===== src/rtl/mem_port_sched.sv =====
// rtl/mem_port_sched.sv - byte-beat RAM sequencer shared by load/store and fetch
// Optional round-robin arbitration when MEMARB_RR_EN is defined.
module mem_port_sched #(
    parameter int RAM_AW   = 20,
    parameter bit LS_FIRST = 1'b1
) (
    input  logic        clk,
    input  logic        reset,
    input  logic        ls_req,
    input  logic        ls_we,
    input  logic [2:0]  ls_funct3,
    input  logic [31:0] ls_addr,
    input  logic [31:0] ls_wdata,
    output logic        ls_gnt,
    output logic        ls_done,
    output logic        ls_err,
    output logic [31:0] ls_rdata,
    input  logic        if_req,
    input  logic [31:0] if_addr,
    output logic        if_gnt,
    output logic        if_done,
    output logic        if_err,
    output logic [31:0] if_rdata,
    output logic [31:0] ram_addr,
    output logic        ram_we,
    output logic [7:0]  ram_wdata,
    input  logic [7:0]  ram_rdata,
    output logic        busy
);
    typedef enum logic [1:0] {IDLE, XFER, LAST, RESP} state_t;

    state_t      state_q;
    logic        owner_ls_q, we_q;
    logic [2:0]  f3_q;
    logic [31:0] addr_q, wdata_q, lanes_q;
    logic [1:0]  cnt_q, lastk_q;
    logic        ls_done_q, ls_err_q, if_done_q, if_err_q;
    logic [31:0] ls_rdata_q, if_rdata_q;

    logic        ls_win, req_we, req_bad;
    logic [2:0]  req_f3;
    logic [31:0] req_addr, final_word;
    logic [1:0]  req_lastk;
    logic [32:0] req_end;

    function automatic logic [31:0] extend(input logic [2:0] f3, input logic [31:0] w);
        case (f3)
            3'd0:    extend = {{24{w[7]}}, w[7:0]};
            3'd4:    extend = {24'd0, w[7:0]};
            3'd1:    extend = {{16{w[15]}}, w[15:0]};
            3'd5:    extend = {16'd0, w[15:0]};
            default: extend = w;
        endcase
    endfunction

`ifdef MEMARB_RR_EN
    logic last_ls_q;

    always_ff @(posedge clk or negedge reset) begin
        if (!reset) begin
            last_ls_q <= 1'b0;
        end else if (ls_gnt || if_gnt) begin
            last_ls_q <= ls_gnt;
        end
    end
`endif

    always_comb begin
`ifdef MEMARB_RR_EN
        ls_win = ls_req && (!if_req || !last_ls_q);
`else
        ls_win = ls_req && (!if_req || LS_FIRST);
`endif
        ls_gnt   = (state_q == IDLE) && ls_win;
        if_gnt   = (state_q == IDLE) && if_req && !ls_win;
        req_we   = ls_win ? ls_we : 1'b0;
        req_f3   = ls_win ? ls_funct3 : 3'd2;
        req_addr = ls_win ? ls_addr : if_addr;
        case (req_f3[1:0])
            2'd0:    req_lastk = 2'd0;
            2'd1:    req_lastk = 2'd1;
            default: req_lastk = 2'd3;
        endcase
        // 33-bit end address so a wrap past 0xFFFFFFFF falls outside the window
        req_end = {1'b0, req_addr} + {31'd0, req_lastk};
        req_bad = (req_f3[1:0] == 2'd3)
               || (req_f3[2] && (req_f3[1] || req_we))
               || ((req_f3[1:0] == 2'd1) && req_addr[0])
               || ((req_f3[1:0] == 2'd2) && (req_addr[1:0] != 2'd0))
               || ((req_addr >> RAM_AW) != 32'd1)
               || ((req_end >> RAM_AW) != 33'd1);
        final_word = lanes_q;
        final_word[{lastk_q, 3'b000} +: 8] = ram_rdata;
    end

    always_ff @(posedge clk or negedge reset) begin
        if (!reset) begin
            state_q    <= IDLE;
            owner_ls_q <= 1'b0;
            we_q       <= 1'b0;
            f3_q       <= 3'd0;
            addr_q     <= 32'd0;
            wdata_q    <= 32'd0;
            lanes_q    <= 32'd0;
            cnt_q      <= 2'd0;
            lastk_q    <= 2'd0;
            ls_done_q  <= 1'b0;
            ls_err_q   <= 1'b0;
            if_done_q  <= 1'b0;
            if_err_q   <= 1'b0;
            ls_rdata_q <= 32'd0;
            if_rdata_q <= 32'd0;
        end else begin
            ls_done_q <= 1'b0;
            ls_err_q  <= 1'b0;
            if_done_q <= 1'b0;
            if_err_q  <= 1'b0;
            case (state_q)
                IDLE: begin
                    if (ls_gnt || if_gnt) begin
                        owner_ls_q <= ls_gnt;
                        we_q       <= req_we;
                        f3_q       <= req_f3;
                        addr_q     <= req_addr;
                        wdata_q    <= ls_wdata;
                        lastk_q    <= req_lastk;
                        cnt_q      <= 2'd0;
                        if (req_bad) begin
                            state_q   <= RESP;
                            ls_done_q <= ls_gnt;
                            ls_err_q  <= ls_gnt;
                            if_done_q <= if_gnt;
                            if_err_q  <= if_gnt;
                        end else begin
                            state_q <= XFER;
                        end
                    end
                end
                XFER: begin
                    // read data lags the address by one cycle, so lane k lands during beat k+1
                    if (!we_q && (cnt_q != 2'd0)) begin
                        lanes_q[{cnt_q - 2'd1, 3'b000} +: 8] <= ram_rdata;
                    end
                    if (cnt_q == lastk_q) begin
                        if (we_q) begin
                            state_q   <= RESP;
                            ls_done_q <= owner_ls_q;
                            if_done_q <= !owner_ls_q;
                        end else begin
                            state_q <= LAST;
                        end
                    end else begin
                        cnt_q <= cnt_q + 2'd1;
                    end
                end
                LAST: begin
                    state_q <= RESP;
                    if (owner_ls_q) begin
                        ls_rdata_q <= extend(f3_q, final_word);
                        ls_done_q  <= 1'b1;
                    end else begin
                        if_rdata_q <= final_word;
                        if_done_q  <= 1'b1;
                    end
                end
                default: state_q <= IDLE;
            endcase
        end
    end

    assign ram_we    = (state_q == XFER) && we_q;
    assign ram_addr  = (state_q == XFER) ? addr_q + {30'd0, cnt_q} : 32'd0;
    assign ram_wdata = ram_we ? wdata_q[{cnt_q, 3'b000} +: 8] : 8'd0;
    assign busy      = (state_q != IDLE);
    assign ls_done   = ls_done_q;
    assign ls_err    = ls_err_q;
    assign ls_rdata  = ls_rdata_q;
    assign if_done   = if_done_q;
    assign if_err    = if_err_q;
    assign if_rdata  = if_rdata_q;
endmodule


===== config.mk =====
export PLATFORM = asap7
export DESIGN_NAME = mem_port_sched
export DESIGN_NICKNAME = d
export VERILOG_FILES = /design/src/rtl/mem_port_sched.sv
export SDC_FILE = /design/constraint.sdc
export NUM_CORES = 1
export LEC_CHECK = 0
export BUFFER_PORTS_ARGS = -buffer_cell BUFx2_ASAP7_75t_R
export CAP_MARGIN = 20
export CORE_AREA = 1 1 19.7 19.9
export CORNER = BC
export CTS_CLUSTER_DIAMETER = 40
export DETAILED_ROUTE_END_ITERATION = 12
export DIE_AREA = 0 0 20.7 20.9
export PLACE_DENSITY_LB_ADDON = 0.25
export RECOVER_POWER = 25
export SETUP_SLACK_MARGIN = 2.0
export SKIP_LAST_GASP = 1
export SYNTH_ARGS = -nofsm -noshare
export SYNTH_HDL_FRONTEND = slang
export SYNTH_SLANG_ARGS = --single-unit

===== constraint.sdc =====
# times in ps, capacitances in fF
create_clock -name clk -period 680 [get_ports clk]
set_clock_uncertainty 20 [all_clocks]
set_input_delay 102 -clock clk [delete_from_list [all_inputs] [get_ports clk]]
set_output_delay 102 -clock clk [all_outputs]
set_load 2 [all_outputs]

==> metrics list, run 1 <==
- Max-cap violations in this run came to 1.
- Leading cell type in the layout, fill and taps excluded: BUFx2_ASAP7_75t_R
* Worst-case setup margin in the final layout: 131 ps
- Top library cells by usage in the layout, fill and taps aside: BUFx2_ASAP7_75t_R (227), DFFASRHQNx1_ASAP7_75t_R (166), TIEHIx1_ASAP7_75t_R (166)
- The largest total area in the synthesized netlist belongs to DFFASRHQNx1_ASAP7_75t_R.
* Max-Slew Margin vs Limit: -42.0%
- Using the TritonRoute via totals, the vias-per-cell ratio works out to 6.78.
- After global routing, the most crowded layer is M2.
* Core utilization of the finished layout: 46.8%
- The root buffer cell chosen for the clock tree is BUFx4_ASAP7_75t_R.
- The net count of the finished layout is 1433.
* Gr ovfl total: 0
- Measured along the y axis, the die boundary spans 20.9 um.
* Violations in the final reports: max-capacitance violations, max-slew violations
- Across every metal layer, demand over resource in global routing totals 8.67%.
* Die area: 433 um2
* Wire length of the first global-routing pass: 4790 um
* Overall die width: 20.7 um
- Cell seen most often among critical-path stages: OR4x1_ASAP7_75t_R
* Largest fanout on the critical path: 13
* Bufs and invs on worst path: 2
- The critical path goes through INVx1 -> FAx1 -> OR4x1 -> OR2x2 -> OR4x1 -> OR4x1 -> OA211x2 -> BUFx2.
- The worst setup path is of the reg -> out kind.
- Biggest cell delay along the critical path: 68 ps
* Critical-path cell with the highest stage delay: DFFASRHQNx1_ASAP7_75t_R
- Data required, critical path: 558 ps
- The share of the Yosys chip area taken by registers is 46.9%.
* Number of iterations in the first detailed-routing pass: 3
- Post-detailed-route DRC marker count: 0
- The final hold violation count came to 0.
- Hpwl dp: 2260 um
- Number of cells in the design after placement: 1439
* RD Place Congestion: 0.564
- DRC marker count from the first detailed-route iteration: 355
- Summed over all cells, the static leakage comes to 0.0800 uW.
* Number of instances in the synthesized netlist: 975
- Counting flops and latches in the post-synthesis netlist gives 166.
- Entering global routing, the biggest net connects 119 pins.
* Post-DRT Antenna Nets: 0
- During I/O placement, the number of pins put on the boundary was 224.
- Slew of the pin with the lowest slew margin: 454 ps
- M3 global-route usage: 16.4%
- The tightest min-delay check is of the reg -> reg type.
- TritonCTS built the clock tree.
* Clock latency at the later pin of the worst-skew pair: 64 ps
- Global-route track usage on M4: 4.21%
- The total count of max-transition violations in the final report came to 119.
* Wire length after detailed routing: 3090 um
- Crit path DAT: 427 ps
- Dominant delay contributor by cell family on the critical path: simple AND/OR/NAND/NOR gates
- Buffers inserted to repair hold after CTS numbered 0.
- Setup violations remaining at the end of the flow were counted as 0.
- In the final layout, the share of cells above drive strength 1 is 33.3%.
- Setup repair after global routing left no endpoint under its margin.
* Clock tree buffer depth: 2
- The clock drives 166 sinks.
- The total area inside the core boundary comes to 347 um2.
* Number of buffers added on ports: 223
* Setup crit start kind: flop
- After layout, the minimum clock period comes to 549 ps.
- After synthesis the cells add up to 134 um2.
- M2 Resource Use GR: 20.0%
- The finished layout holds 1470 standard cells, fillers aside.
- Fill cells in the final layout number 1881.
* Via count of the routed design: 9971
* Inserted Clock Buffers: 17
- FP Rows: 69
* Power per cell area: 13900 mW/mm2
- A synthesized cell averages 0.138 um2.
- Cells taking the most area after synthesis: DFFASRHQNx1_ASAP7_75t_R (47%), NAND2x1_ASAP7_75t_R (8.1%), OA21x2_ASAP7_75t_R (6.2%)
- Compared with the post-synthesis result, the final layout area differs by 21.0%.
- For this run, the number of Yosys warnings is 1.
- The worst setup path is captured at an output port.
* Starting density of the core: 38.7%
* Via count of the first global-routing pass: 9004
- Highest achievable clock rate: 1820 MHz
- In the finished design, the share of the clock period the worst path needs comes to 80.8%.
* Number of buffers added for setup after CTS: 0
* Count of H-tree levels built during CTS: 4
* Number of antenna repair diodes: 0
- After clock tree synthesis, the clock-pin slew on the worst setup and hold paths is 12 ps.
- Run status: finished with violations
* Mean routed wirelength per cell: 2.10 um
- Top-area cell type share of the netlist area: 46.9%
* Max VDD drop: 3040 uV
- After clock tree synthesis, the repair step resized 0 gates.
- Summed over all failing endpoints, the final setup total negative slack is 0 ps.
- Place WS: 198 ps
* Distinct cell type count after synthesis: 30
metrics by stage:
stage	cell area [um2]	power [uW]	hold WS (ps)
detailed placement	157	1920	18.7
floorplan	141	1680	17.3
global route	162	2340	19.5
global placement	157	1920	18.4
CTS	162	2260	18.9
finish	162	2250	18.9
state kept, by name (all words and copies together) (netlist names):
signal	count
we_q	1
wdata_q	32
f3_q	2
if_err	1
state_q	2
ls_err	1
ls_rdata	32
owner_ls_q	1
cnt_q	2
addr_q	32
if_done	1
lanes_q	24
if_rdata	32
ls_done	1
lastk_q	2
path summary, 6_finish.rpt:
kind	startpoint	to	slack (ps)	cells past startpoint
min in group asynchronous	reset	if_rdata[25]	44	1
worst min register to register	ls_rdata[30]	ls_rdata[30]	19	1
worst max-delay path	cnt_q[1]	ram_addr[27]	131	8
worst max register to register	lastk_q[1]	ls_rdata[26]	318	5
max in group asynchronous	reset	wdata_q[26]	352	2
worst min-delay path	ls_rdata[30]	ls_rdata[30]	19	1
cells in the mapped netlist:
cell                     number
AND2x2_ASAP7_75t_R           30
MAJx2_ASAP7_75t_R             1
NAND2x1_ASAP7_75t_R         125
OR5x1_ASAP7_75t_R             7
INVx1_ASAP7_75t_R           141
BUFx2_ASAP7_75t_R            64
NOR2x1_ASAP7_75t_R           29
OR3x1_ASAP7_75t_R            30
AOI21x1_ASAP7_75t_R          51
BUFx6f_ASAP7_75t_R            3
OR3x2_ASAP7_75t_R             1
DFFASRHQNx1_ASAP7_75t_R     166
AO21x1_ASAP7_75t_R           73
AND3x1_ASAP7_75t_R           42
OA21x2_ASAP7_75t_R           82
AOI22x1_ASAP7_75t_R          16
OR2x2_ASAP7_75t_R             5
XOR2x2_ASAP7_75t_R            8
OA211x2_ASAP7_75t_R          50
NOR3x1_ASAP7_75t_R            2
AOI211x1_ASAP7_75t_R          2
XNOR2x2_ASAP7_75t_R           4
AO221x1_ASAP7_75t_R           1
AO32x1_ASAP7_75t_R            6
INVx2_ASAP7_75t_R             1
OR4x1_ASAP7_75t_R            24
OAI21x1_ASAP7_75t_R           8
TIEHIx1_ASAP7_75t_R           1
FAx1_ASAP7_75t_R              1
OR4x2_ASAP7_75t_R             1
metal layers:
| layer | wire length, um | vias up |
|---|---|---|
| M7 | 0 | - |
| M6 | 0 | 0 |
| M5 | 100 | 0 |
| M4 | 337 | 122 |
| M3 | 1440 | 598 |
| M2 | 1210 | 5486 |
| M1 | - | 3765 |
logic make-up (layout without fill, tap and decap cells):
group,Yosys count,in the layout,share of synthesized area (%)
and+or+nand+nor,296,296,19.9
AOI/OAI and AO/OA,289,289,23.1
buffers and inverters,209,401,8.44
DFF,166,166,46.9
xor gates and xnor gates,12,12,1.43
adders and majority gates,2,2,0.250
other,1,166,0.0326
area by class of cell:
type / instances / area [um2] / share of cell area [%]
clock inverter: 5 / 0.408 / 0.252
clock buffer: 26 / 4.87 / 3.00
timing repair buffer: 228 / 16.7 / 10.3
multi-input combinational: 599 / 59.9 / 36.9
tap: 138 / 4.02 / 2.48
tie: 166 / 7.26 / 4.47
sequential: 166 / 62.9 / 38.8
inverter: 142 / 6.24 / 3.84
report_power, final:
group	switching (uW)	internal, uW
logic	528	545
clock network	140	201
registers	187	652
total	856	1400
Power figures use the tool's default switching activity.
==> run 2: changes to the inputs <==
--- a/config.mk
+++ b/config.mk
@@ -5,13 +5,14 @@
 export SDC_FILE = /design/constraint.sdc
 export NUM_CORES = 1
 export LEC_CHECK = 0
+export ABC_AREA = 1
 export BUFFER_PORTS_ARGS = -buffer_cell BUFx2_ASAP7_75t_R
 export CAP_MARGIN = 20
-export CORE_AREA = 1 1 19.7 19.9
+export CORE_AREA = 1 1 20.2 20.4
 export CORNER = BC
 export CTS_CLUSTER_DIAMETER = 40
 export DETAILED_ROUTE_END_ITERATION = 12
-export DIE_AREA = 0 0 20.7 20.9
+export DIE_AREA = 0 0 21.2 21.4
 export PLACE_DENSITY_LB_ADDON = 0.25
 export RECOVER_POWER = 25
 export SETUP_SLACK_MARGIN = 2.0
==> constraint.sdc (replaced) <==
# times in ps, capacitances in fF
create_clock -name clk -period 472 [get_ports clk]
set_clock_uncertainty 20 [all_clocks]
set_input_delay 70.8 -clock clk [delete_from_list [all_inputs] [get_ports clk]]
set_output_delay 70.8 -clock clk [all_outputs]
set_load 2 [all_outputs]
==> run 2 against run 1 <==
Effect of this change:
- the run now ends clean
- clock-buffer cell count is 2 lower
- combinational power grew 46%
- hold slack got worse by 14 ps
- largest cell class is now multi-input gates
- critical path depth is 3 higher
- first-iteration DRC count shrank 62%
- sequential power is 31% higher
- global-route usage grew 0.13 points
==> metrics list, run 2 <==
* Run status: completed
- Count of H-tree levels built during CTS: 4
- Cell seen most often among critical-path stages: NOR2x2_ASAP7_75t_R
- The total count of max-transition violations in the final report came to 0.
- Measured along the y axis, the die boundary spans 21.4 um.
- For this run, asynchronously set or reset flops after synthesis account for 100%.
- After technology mapping, the gate count stands at 1077.
- Clock latency at the later pin of the worst-skew pair: 65 ps
- Across the VDD grid, the largest voltage drop is 4860 uV.
* Top library cells by usage in the layout, fill and taps aside: BUFx2_ASAP7_75t_R (263), DFFASRHQNx1_ASAP7_75t_R (166), TIEHIx1_ASAP7_75t_R (166)
- Top-area cell type share of the netlist area: 44.4%
* Crit path DAT: 358 ps
- The via count of the first global-routing pass came to 9772.
* Leakage dissipation: 0.0822 uW
- Most used DFF post-synth: DFFASRHQNx1_ASAP7_75t_R
- Ratio of cells with drive above 1 in the final layout: 31.3%
- Clock-pin slew was measured on the worst setup and hold paths at 13 ps.
* Hpwl dp: 2440 um
- Headroom to the max-slew limit came out at 26.9%.
* CP cell instances: NOR2x1 -> FAx1 -> NOR2x2 -> NAND2x2 -> NOR2x2 -> NAND2x2 -> NOR2x2 -> NAND2x1 -> AND2x2 -> NOR2x1 -> BUFx2
* Slew of the pin with the lowest slew margin: 234 ps
- CTS tree: built
* Maximum number of pins on one net before global-route repair: 74
* Die area: 454 um2
- Post-detailed-route DRC marker count: 0
* Max-cap check violation count: 0
* DR vias/cell: 6.38
- Overall die width: 21.2 um
- The largest total area in the synthesized netlist belongs to DFFASRHQNx1_ASAP7_75t_R.
- Power spread over the standard cell area amounts to 18100 mW/mm2.
* Data required, critical path: 381 ps
- Final worst path period need: 448 ps
- Setup violators final: 0
- Storage cell area: 62.9 um2
- For this run, the number of Yosys warnings is 1.
- Crit Path Category: reg -> out
- In the final layout, the multi-input gates occupy 67.0 um2.
- Highest achievable clock rate: 2230 MHz
- Of all nets on the critical path, the largest fanout is 9.
- GRT Total Usage: 8.81%
- After detailed routing, the average wire length per cell comes to 2.00 um.
- Setup repair after global routing left no endpoint under its margin.
* Crit path launch: cnt_q[0]
* Biggest cell delay along the critical path: 69 ps
- Wire length of the first global-routing pass: 5090 um
- Sequential cell area fraction in the yosys report: 44.4%
* Worst flop-to-flop path startpoint: state_q[1]
- Most frequent cell after synthesis: DFFASRHQNx1_ASAP7_75t_R
- 0 antenna diodes ended up in the layout.
- The first detailed-routing pass took 3 iterations.
- For this design the top-level I/O count stands at 224.
- Min-Delay Startpoint: if_addr[28]
- For this run, the number of standard cells in the final layout without fillers is 1620.
- The tree is rooted in a BUFx4_ASAP7_75t_R.
- The min-delay analysis places its worst path in the category in -> reg.
- Once detail routing completed, the nets flagged for antenna violations numbered 0.
- Endpoint class of the critical path: output port
- Leaving out fill and tap cells, the most frequent cell in the layout is BUFx2_ASAP7_75t_R.
* Inserted Clock Buffers: 17
* Number of buffers added on ports: 223
- The number of gates resized after CTS was 0.
* Core utilization of the finished layout: 47.0%
- Gr ovfl total: 0
* Top cells by count, synth: DFFASRHQNx1_ASAP7_75t_R (166), AO21x1_ASAP7_75t_R (154), INVx1_ASAP7_75t_R (151)
- After detailed routing, the total wire length is 3240 um.
- Hold is met by 5.26 ps.
- Via count of the routed design: 10300
* Number of cells in the design after placement: 1554
- Fillers: 2013
- Cell area after technology mapping: 142 um2
* Clock sink total: 166
- Cells taking the most area after synthesis: DFFASRHQNx1_ASAP7_75t_R (44%), AO21x1_ASAP7_75t_R (9.5%), NOR2x1_ASAP7_75t_R (9.1%)
- FP Rows: 71
- STA classifies the critical path startpoint as a flop.
- Summed over all failing endpoints, the final setup total negative slack is 0 ps.
- Along the worst hold path, the cell count comes to 3.
- Counting cells, the worst reg-to-reg path comes to 6.
- Area added between synthesis and finish: 22.0%
* Synthesized area divided by synthesized cell count: 0.132 um2
* Starting density of the core: 38.6%
- RD Place Congestion: 0.546
- The longest clock path from root to sink contains 2 buffers.
* Number of buffers added for setup after CTS: 0
- Synth Register Bits: 166
* Final instance area: 173 um2
- Layout net count: 1580
- DRC marker count from the first detailed-route iteration: 135
- The final hold violation count came to 0.
* Core Area: 367 um2
* Critical-path cell with the highest stage delay: DFFASRHQNx1_ASAP7_75t_R
* Distinct cell type count after synthesis: 31
* Dpl cell area: 165 um2
- Period utilisation layout: 95.0%
==> run 2: cell types whose count changed after synthesis, moves of 13 or more <==
cell	previous run	this run
NOR2x1_ASAP7_75t_R	29	147
AO21x1_ASAP7_75t_R	73	154
AND2x2_ASAP7_75t_R	30	89
OA211x2_ASAP7_75t_R	50	0
NAND2x1_ASAP7_75t_R	125	84
OA21x2_ASAP7_75t_R	82	50
AOI21x1_ASAP7_75t_R	51	21
OR3x1_ASAP7_75t_R	30	0
BUFx2_ASAP7_75t_R	64	42
AO22x1_ASAP7_75t_R	0	20
BUFx3_ASAP7_75t_R	0	16
OAI21x1_ASAP7_75t_R	8	23
OR4x1_ASAP7_75t_R	24	11
==> run 2: through the flow <==
step | setup slack (ps) | power, uW
floorplan | 143 | 2350
CTS | 21.0 | 3140
global placement | 98.6 | 2650
finish | 23.7 | 3120
detailed placement | 92.9 | 2660
global route | 7.09 | 3250
==> run 2: cell families (layout without fill, tap and decap cells) <==
family | count (synthesis) | after routing | share of synthesized area [%]
simple gates | 393 | 393 | 25.5
compound gates | 296 | 296 | 21.4
buf+inv | 218 | 454 | 8.28
flops | 166 | 166 | 44.4
xor+xnor | 2 | 2 | 0.226
fa+ha+maj | 1 | 1 | 0.144
other cells | 1 | 166 | 0.0309
==> run 2: critical path, delay by kind of cell (launching register included) <==
| family | cells | cell delay [ps] |
|---|---|---|
| buffers and inverters | 1 | 16 |
| adders and majority gates | 1 | 39 |
| DFF | 1 | 69 |
| and+or+nand+nor | 9 | 165 |
==> run 2: path summary, 6_finish.rpt <==
kind                       slack (ps)           end
max                                24  ram_addr[16]
min                                 5    addr_q[28]
max reg2reg                       153  ls_rdata[28]
min reg2reg                        20  ls_rdata[16]
max in group asynchronous         244   wdata_q[29]
min in group asynchronous          31  if_rdata[18]
==> run 2: layer usage <==
metal / global-route usage [%] / routed length, um / vias to the layer above
M4: 3.69 / 306 / 120
M1: - / - / 4046
M5: 2.49 / 113 / 0
M6: 0 / 0 / 0
M7: 0 / 0 / -
M3: 17.5 / 1550 / 513
M2: 19.5 / 1280 / 5650
==> run 2: area by class of cell <==
type | count | share of cell area, %
inverter | 159 | 4.13
timing repair buffer | 265 | 11.2
sequential | 166 | 36.4
clock inverter | 6 | 0.287
multi-input combinational | 692 | 38.8
tie | 166 | 4.20
clock buffer | 24 | 2.61
tap | 142 | 2.40
==> run 2: power by group <==
part	internal (uW)	switching [uW]	total [uW]
Clock	270	201	470
Sequential	879	220	1100
Combinational	742	814	1560
Total	1890	1230	3120
==> run 2: repair_timing <==
action / 4_1_cts / 5_1_grt
hold endpoints to repair: 35 / 1
setup endpoints to repair: 0 / 0
hold buffers: 35 / 1
==> run 3: changes to the inputs <==
--- a/config.mk
+++ b/config.mk
@@ -8,11 +8,11 @@
 export ABC_AREA = 1
 export BUFFER_PORTS_ARGS = -buffer_cell BUFx2_ASAP7_75t_R
 export CAP_MARGIN = 20
-export CORE_AREA = 1 1 20.2 20.4
+export CORE_AREA = 1 1 22.2 22.4
 export CORNER = BC
 export CTS_CLUSTER_DIAMETER = 40
 export DETAILED_ROUTE_END_ITERATION = 12
-export DIE_AREA = 0 0 21.2 21.4
+export DIE_AREA = 0 0 23.2 23.4
 export PLACE_DENSITY_LB_ADDON = 0.25
 export RECOVER_POWER = 25
 export SETUP_SLACK_MARGIN = 2.0
==> run 3 against run 2 <==
Effect of this change:
- the flow now finishes with violations (max-slew violations)
- sequential power hardly changed
- core utilization down 8.0 points
- register-to-register slack lost 7 ps
- global-route usage fell by 0.93 points
- clock power rose by 6.2%
- critical endpoint unchanged
==> metrics list, run 3 (synthesis results as in run 2) <==
- Crit path DAT: 358 ps
* Worst R2R End: ls_rdata[31]
- Routed wl M3: 1660 um
- In this run the horizontal extent of the chip is 23.2 um.
- Wire length of the first global-routing pass: 5410 um
- Min-Delay Startpoint: if_addr[29]
- DRC marker count from the first detailed-route iteration: 163
- Clock-pin slew was measured on the worst setup and hold paths at 14 ps.
* Worst-case setup margin in the final layout: 23.2 ps
- Core Area: 446 um2
- The area growth from synthesis to layout is 22.9%.
- Data on the critical path is required at its endpoint by 381 ps.
* Max VDD drop: 5140 uV
* Gr ovfl total: 0
- Highest achievable clock rate: 2230 MHz
- Place WS: 91.4 ps
- Leading cell type in the layout, fill and taps excluded: BUFx2_ASAP7_75t_R
* Hold Path Stages: 3
* Clock sink total: 166
- Setup repair after global routing left no endpoint under its margin.
- Worst Hold Path EP: addr_q[29]
* Via count of the routed design: 10500
- Number of antenna repair diodes: 0
* Inserted Clock Buffers: 17
- Max-Slew Margin vs Limit: -1.40%
- The die covers 543 um2.
- The filler cells instantiated in the layout total 2332.
- Post-detailed-route DRC marker count: 0
- After detailed placement, the total cell area comes to 166 um2.
* CTS tree: built
- Endpoint class of the critical path: output port
* Max-cap check violation count: 0
- Ratio of cells with drive above 1 in the final layout: 31.6%
- Buffers placed on the I/O ports in this run total 223.
* Slew of the pin with the lowest slew margin: 324 ps
- Via count of the first global-routing pass: 9884
- Wire length after detailed routing: 3520 um
- The clock reaches the later pin of the worst-skew pair after 65 ps.
* Setup violators final: 0
* Power per cell area: 18200 mW/mm2
- Mean routed wirelength per cell: 2.15 um
- M4 routed wirelength: 305 um
- Vertical die dimension: 23.4 um
- DR vias/cell: 6.39
- In the layout the commonest cells are BUFx2_ASAP7_75t_R (266), DFFASRHQNx1_ASAP7_75t_R (166), TIEHIx1_ASAP7_75t_R (166).
- GRT Total Usage: 7.87%
* Final total negative setup slack: 0 ps
* Depth of the most critical reg-to-reg path: 5
- Leakage dissipation: 0.0828 uW
- The clock passes through at most 2 buffers.
- The net count of the finished layout is 1583.
- Tot Pwr: 3170 uW
- FP Rows: 78
* Internal reg-to-reg setup slack: 146 ps
- In this run the number of H-tree levels came out at 4.
* Worst Hold Class: in -> reg
- The pre-antenna-repair detailed-routing pass consisted of 4 iterations.
* Starting density of the core: 31.8%
- The checks that failed: max-slew violations.
- The final hold violation count came to 0.
* Maximum number of pins on one net before global-route repair: 86
- In the finished design, the share of the clock period the worst path needs comes to 95.1%.
* Final worst path period need: 449 ps
- At the end of routability-driven placement, the weighted congestion stood at 0.546.
* Crit Path Category: reg -> out
* Worst flop-to-flop path startpoint: lastk_q[1]
- Detailed placement ended at an HPWL of 2620 um.
* Count of boundary I/O pins: 224
- Largest fanout on the critical path: 9
* Post-DRT Antenna Nets: 0
- Count of final max-slew check failures: 15
- Clock tree synthesis selected as its root buffer the cell BUFx4_ASAP7_75t_R.
- The finished cells cover 174 um2.
- STA classifies the critical path startpoint as a flop.
* Run status: finished with violations
* M2 layer wirelength in the final routing: 1430 um
-- run 3: cell types whose count changed in the layout (fill, tap and decap cells not counted) --
cell and delta:
INVx5_ASAP7_75t_R +1, BUFx8_ASAP7_75t_R -2, BUFx12_ASAP7_75t_R +2, INVx3_ASAP7_75t_R -3, INVx4_ASAP7_75t_R +2, CKINVDCx5p33_ASAP7_75t_R +1, BUFx6f_ASAP7_75t_R +1, BUFx2_ASAP7_75t_R +3
-- run 3: critical path, stage by stage (launching register included) --
cell and delay [ps]:
DFFASRHQNx1_ASAP7_75t_R 69, NOR2x1_ASAP7_75t_R 32, FAx1_ASAP7_75t_R 39, NOR2x2_ASAP7_75t_R 21, NAND2x2_ASAP7_75t_R 16, NOR2x2_ASAP7_75t_R 19, NAND2x2_ASAP7_75t_R 18, NOR2x2_ASAP7_75t_R 18
NAND2x1_ASAP7_75t_R 17, AND2x2_ASAP7_75t_R 17, NOR2x1_ASAP7_75t_R 8, BUFx2_ASAP7_75t_R 17
-- run 3: power by group --
| group | total [uW] | switching (uW) | internal (uW) |
|---|---|---|---|
| sequential | 1100 | 223 | 879 |
| clock | 499 | 214 | 285 |
| combinational | 1560 | 820 | 744 |
| total | 3170 | 1260 | 1910 |
-- run 3: worst max path at each step --
stage	cells past startpoint	slack (ps)	start	end
global route	11	5	cnt_q[0]	ram_addr[16]
CTS	11	19	cnt_q[0]	ram_addr[16]
finish	11	23	cnt_q[0]	ram_addr[16]
floorplan	11	143	cnt_q[0]	ram_addr[16]
detailed placement	11	91	cnt_q[0]	ram_addr[16]
global placement	11	95	cnt_q[0]	ram_addr[16]
-- run 3: what timing repair did --
| action | in CTS | in global routing |
|---|---|---|
| resized for setup | 0 | 0 |
| setup buffers | 0 | 0 |
| endpoints found under the setup margin | 0 | 0 |
| hold buffers | 34 | 4 |
| endpoints found under the hold margin | 66 | 4 |
-- run 3: cell type report --
type / instances / area (um2) / area share, %
tie: 166 / 7.26 / 4.17
inverter: 159 / 7.14 / 4.10
timing repair buffer: 268 / 19.7 / 11.3
clock buffer: 25 / 4.69 / 2.70
multi-input combinational: 692 / 67.0 / 38.5
tap: 156 / 4.55 / 2.61
sequential: 166 / 62.9 / 36.1
clock inverter: 7 / 0.875 / 0.502
-- run 3: per-stage QoR --
step                cells  hold slack, ps  util (%)
finish               1639            3.53      39.1
global route         1639          0.0469      39.1
CTS                  1635           0.350      39.0
detailed placement   1569            19.4      37.2
global placement     1569            19.6      37.2
floorplan            1242            18.3         -
-- run 3: per-layer routing --
layer,part of all wire [%],up-vias,GRT usage (%)
M6,0,0,0
M2,41,5824,17.8
M5,3.3,2,1.86
M3,47,481,15.4
M1,-,4054,-
M7,0,-,0
M4,8.7,114,3.66
